<file path="config.mk">
export PLATFORM = ihp-sg13g2
export DESIGN_NAME = sap1_ram_loader
export DESIGN_NICKNAME = d
export VERILOG_FILES = /design/src/rtl/sap1_ram_loader_pkg.sv /design/src/rtl/sap1_ram_loader.sv
export SDC_FILE = /design/constraint.sdc
export NUM_CORES = 1
export LEC_CHECK = 0
export BUFFER_PORTS_ARGS = -buffer_cell sg13g2_buf_2
export CORE_MARGIN = 18
export CORE_UTILIZATION = 35
export DETAILED_ROUTE_END_ITERATION = 12
export PLACE_DENSITY = 0.64
export RECOVER_POWER = 100
export SLEW_MARGIN = 5
export SYNTH_ARGS = -nofsm -noshare
export SYNTH_HDL_FRONTEND = slang
export SYNTH_SLANG_ARGS = --single-unit
</file>
<file path="constraint.sdc">
create_clock -name clk -period 1 [get_ports clk]
set_input_delay 0.2 -clock clk [delete_from_list [all_inputs] [get_ports clk]]
set_output_delay 0.2 -clock clk [all_outputs]
set_load 0.03 [all_outputs]
</file>
<file path="src/rtl/sap1_ram_loader_pkg.sv">
// rtl/sap1_ram_loader_pkg.sv - shared widths and loader state encodings for the SAP-1 RAM loader
package sap1_ram_loader_pkg;

    localparam int SAP1_AW = 4;
    localparam int SAP1_DW = 8;

    typedef enum logic [2:0] {
        LDR_IDLE   = 3'd0,
        LDR_LOAD   = 3'd1,
        LDR_WRITE  = 3'd2,
        LDR_VERIFY = 3'd3,
        LDR_DONE   = 3'd4
    } ldr_state_t;

endpackage

</file>
<file path="src/rtl/sap1_ram_loader.sv">
// rtl/sap1_ram_loader.sv - streams program bytes into the SAP-1 RAM, optionally verifies an XOR checksum
module sap1_ram_loader
    import sap1_ram_loader_pkg::*;
#(
    parameter int AW        = SAP1_AW,
    parameter int DW        = SAP1_DW,
    parameter bit VERIFY_EN = 1'b1
) (
    input  logic          clk,
    input  logic          clr_n,
    input  logic          start,
    input  logic          in_valid,
    input  logic [DW-1:0] in_data,
    output logic          in_ready,
    input  logic [DW-1:0] ram_q,
    output logic          ram_prog,
    output logic          ram_write,
    output logic          ram_ce,
    output logic [AW-1:0] ram_a,
    output logic [DW-1:0] ram_d,
    output logic          busy,
    output logic          done,
    output logic          err
);

    localparam logic [AW-1:0] A_LAST = '1;

    ldr_state_t    state, state_n;
    logic          in_ready_n, prog_n, write_n, ce_n, busy_n, done_n, err_n;
    logic [AW-1:0] a_n;
    logic [DW-1:0] d_n, sum, sum_n, chk, chk_n;

    always_ff @(posedge clk or negedge clr_n) begin
        if (!clr_n) begin
            state     <= LDR_IDLE;
            in_ready  <= 1'b0;
            ram_prog  <= 1'b0;
            ram_write <= 1'b0;
            ram_ce    <= 1'b0;
            ram_a     <= '0;
            ram_d     <= '0;
            busy      <= 1'b0;
            done      <= 1'b0;
            err       <= 1'b0;
            sum       <= '0;
            chk       <= '0;
        end else begin
            state     <= state_n;
            in_ready  <= in_ready_n;
            ram_prog  <= prog_n;
            ram_write <= write_n;
            ram_ce    <= ce_n;
            ram_a     <= a_n;
            ram_d     <= d_n;
            busy      <= busy_n;
            done      <= done_n;
            err       <= err_n;
            sum       <= sum_n;
            chk       <= chk_n;
        end
    end

    // Every output is a register; this block only computes the next value of each one.
    always_comb begin
        state_n    = state;
        in_ready_n = in_ready;
        prog_n     = ram_prog;
        write_n    = ram_write;
        ce_n       = ram_ce;
        a_n        = ram_a;
        d_n        = ram_d;
        busy_n     = busy;
        done_n     = done;
        err_n      = err;
        sum_n      = sum;
        chk_n      = chk;
        unique case (state)
            LDR_IDLE: begin
                if (start) begin
                    state_n    = LDR_LOAD;
                    in_ready_n = 1'b1;
                    prog_n     = 1'b1;
                    busy_n     = 1'b1;
                    done_n     = 1'b0;
                    err_n      = 1'b0;
                    a_n        = '0;
                    sum_n      = '0;
                end
            end
            LDR_LOAD: begin
                if (in_valid && in_ready) begin
                    state_n    = LDR_WRITE;
                    in_ready_n = 1'b0;
                    d_n        = in_data;
                    sum_n      = sum ^ in_data;
                    write_n    = 1'b1;
                end
            end
            LDR_WRITE: begin
                write_n = 1'b0;
                if (ram_a == A_LAST) begin
                    a_n = '0;
                    if (VERIFY_EN) begin
                        // Drop program mode before enabling the output so prog and ce never overlap.
                        state_n = LDR_VERIFY;
                        prog_n  = 1'b0;
                        ce_n    = 1'b1;
                        chk_n   = '0;
                    end else begin
                        state_n = LDR_DONE;
                    end
                end else begin
                    a_n        = ram_a + AW'(1);
                    in_ready_n = 1'b1;
                    state_n    = LDR_LOAD;
                end
            end
            LDR_VERIFY: begin
                chk_n = chk ^ ram_q;
                if (ram_a == A_LAST) begin
                    a_n     = '0;
                    err_n   = ((chk ^ ram_q) != sum);
                    state_n = LDR_DONE;
                end else begin
                    a_n = ram_a + AW'(1);
                end
            end
            LDR_DONE: begin
                busy_n  = 1'b0;
                done_n  = 1'b1;
                prog_n  = 1'b0;
                ce_n    = 1'b0;
                a_n     = '0;
                state_n = LDR_IDLE;
            end
            default: begin
                state_n = LDR_IDLE;
            end
        endcase
    end

endmodule

</file>
==> results.txt <==
----------------------------------------------------
[Routing]
  Residual DRC count ... 0
  Antenna Violating Nets Remaining ... 0
  Pre-Repair DR Iteration Count ... 3
  Average wire per cell in the routed design ... 21.8 um
  Iter 0 DRT Violations ... 82
  Via Count ... 1559
  Vias per std cell ... 5.45
  Routed Wire Length ... between 6000 and 7000 um

[Floorplan]
  Number of I/O pins ... 39
  Number of rows created at floorplan ... 25
  Num tapcells ... 0
  Floorplan Core Area ... around 0.0093 mm^2
  Vertical extent of the die ... 135 um
  Effective utilization at floorplan ... 0.369
  Width of the die ... ~140 um
  Area of the die ... 0.0182 mm^2

[Clocking]
  Clk root buf ... buf_4
  Total clock buffers created by CTS ... 9
  CTS clock-pin slew for the worst setup and hold paths ... roughly 40 ps
  Maximum clock insertion buffer count ... 2
  Count of clock tree sinks ... 38
  Clock insertion delay at the later pin of the skew report ... 230 ps
  H-tree Lvls ... 3
  TritonCTS clock tree ... built
  Number of buffers added to fix hold violations after cts ... 0

[STA]
  Headroom to the max-slew limit ... 0.898
  Final min period ... 940 ps
  Tightest Pin Transition ... approximately 260 ps
  RSZ-0062 raised after global routing ... yes
  F_max ... 1060 MHz
  Final number of hold-violating endpoints ... 0
  Post-route setup TNS ... 0 ps
  Number of pins with negative max-slew slack in the final report ... 0
  Clock Skew ... 5.36 ps
  Max-fanout violation count ... 0
  Final worst path period share ... 0.940
  Setup-violating endpoint count in the final report ... 0

[Global routing]
  First-pass GRT wire length ... 10200 um
  Antenna violations before repair ... 0
  Largest net degree at the start of global routing ... 9
  Number of global-route vias before repair ... 1678
  Congestion Overflow GR ... 0
  Overall track demand over capacity in global routing ... 0.0510

[Layout]
  Post-route cell area ... 0.00417 mm^2
  Final core utilization ... 0.449
  Share of final-layout standard cells stronger than drive strength 1 ... 0.175
  Count of antenna diodes in the layout ... 0
  Area overhead of the layout relative to synthesis ... 21.6%
  Most frequent standard cell in the layout excluding fill and tap cells ... buf_1
  Most frequent cells in the layout ... buf_1 (47), dfrbpq_1 (37), buf_2 (26), o21ai_1 (25), inv_1 (24)
  Filler-free cell count of the finished design ... 286
  Nets ... 301

[Placement]
  Final weighted congestion in routability-driven placement ... 0.472
  Total cell area at the placement stage ... 0.00398 mm^2
  Cell count after placement ... 267
  Total half-perimeter wirelength after legalization and detailed placement ... 4980 um
  Quantity of I/O buffers inserted on ports ... 38

[Logic synthesis]
  Number of synthesized register bits ... 38
  Synthesized instance count ... 205
  Syn_nets ... between 200 and 250
  Ys Warns ... 1
  Synthesized area ... 0.00343 mm^2
  Post-Syn Area per Cell ... about 17 um^2
  Proportion of synthesized chip area in sequential cells ... 0.542
  Number of distinct library cells after synthesis ... 24

[Power and ir drop]
  Total leakage power ... 0.339 uW
  Pwr per Cell Area ... between 1000 and 1500 mW/mm^2
  Total power of the final layout ... 5900 uW
  Maximum vdd drop ... ~8300 uV

[Critical path]
  Worst Setup Start Kind ... register
  WP data arrival ... approximately 1100 ps
  Register-to-register path setup slack ... 60 ps
  Largest fanout of any net on the critical path ... 8
  WP data required ... 1110 ps
  Crit. End Element ... register
  Type of the worst setup path ... register to register

[Job]
  Number of violations of the max-capacitance limit ... 0

[Worst hold path]
  Type of the worst min-delay path ... input pin to register

[Outcome]
  Status ... finished clean

----------------------------------------------------
[cell families after synthesis]
group	after synthesis	synth area share
multiplexers	1	0.00528
buffers and inverters	29	0.0592
AO/OA/AOI/OAI	43	0.122
XOR/XNOR	26	0.110
AND/OR/NAND/NOR	68	0.162
flip-flops	38	0.542
[registers in the layout, indices dropped and copies added, names as in the netlist]
| signal | flops |
|---|---|
| ram_write | 1 |
| done | 1 |
| err | 1 |
| in_ready | 1 |
| state | 3 |
| busy | 1 |
| ram_prog | 1 |
| ram_d | 8 |
| chk | 8 |
| ram_a | 4 |
| ram_ce | 1 |
| sum | 8 |
[what timing repair did]
action,4_1_cts,5_1_grt
endpoints found under the setup margin,0,17
gates resized for setup,0,10
setup buffers,0,3
[cell type report]
class | instances | area, um^2
fill | 577 | 5120
sequential | 38 | 1860
multi-input combinational | 138 | 1410
timing repair buffer | 72 | 608
clock buffer | 14 | 167
inverter | 22 | 120
clock inverter | 2 | 10.9
[power by group]
part	internal, uW	total (uW)	switching [uW]
registers	2880	3160	275
logic	845	1980	1130
clock network	392	761	369
[layer usage]
layer | global-route usage | part of all wire | routed length, um
Metal2 | 0.130 | 0.55 | 3420
Metal3 | 0.0795 | 0.45 | 2800
Metal4 | 0 | 0.0048 | 30
Metal5 | 0 | 0 | 0
[synth_stat cells, drive strengths merged]
| cell | instances | share of area |
|---|---|---|
| a21o | 1 | 0.0037 |
| a21oi | 5 | 0.013 |
| a221oi | 1 | 0.0042 |
| a22oi | 11 | 0.035 |
| and2 | 2 | 0.0053 |
| buf | 7 | 0.024 |
| dfrbpq | 38 | 0.54 |
| inv | 22 | 0.035 |
| mux2 | 1 | 0.0053 |
| nand2 | 21 | 0.045 |
| nand2b | 12 | 0.032 |
| nand3 | 4 | 0.011 |
| nand4 | 1 | 0.0032 |
| nor2 | 20 | 0.042 |
| nor2b | 4 | 0.012 |
| nor3 | 1 | 0.0026 |
| nor4 | 2 | 0.0063 |
| o21ai | 25 | 0.066 |
| or2 | 1 | 0.0026 |
| xnor2 | 17 | 0.072 |
| xor2 | 9 | 0.038 |
[critical path: stages, from the launching register on]
cell and delay [ps]:
dfrbpq_1 210, nor2_2 70, nor2b_2 160, buf_8 120, nand2_1 90, xor2_1 120, nor2_1 60
[stage by stage]
| stage | hold WS, ps | setup slack [ps] |
|---|---|---|
| 2_1_floorplan | 279 | 3.18 |
| 3_3_place_gp | 283 | -18.8 |
| 3_5_place_dp | 281 | 5.10 |
| 4_1_cts | 138 | 27.7 |
| 5_1_grt | 126 | -5.61 |
| 6_report | 133 | 59.7 |
[path summary, 6_finish.rpt]
kind | startpoint | end | cells after the start
max in group asynchronous | clr_n | chk[6]$_DFFE_PN0P_ | 3
min in group asynchronous | clr_n | state[0]$_DFFE_PN0P_ | 1
setup / recovery | state[2]$_DFFE_PN0P_ | sum[3]$_DFFE_PN0P_ | 6
hold / removal | in_data[2] | ram_d[2]$_DFFE_PN0P_ | 3
setup reg to reg | state[2]$_DFFE_PN0P_ | sum[3]$_DFFE_PN0P_ | 6
hold reg to reg | busy$_DFFE_PN0P_ | busy$_DFFE_PN0P_ | 2
No activity file was read; power rests on OpenSTA's default activity.
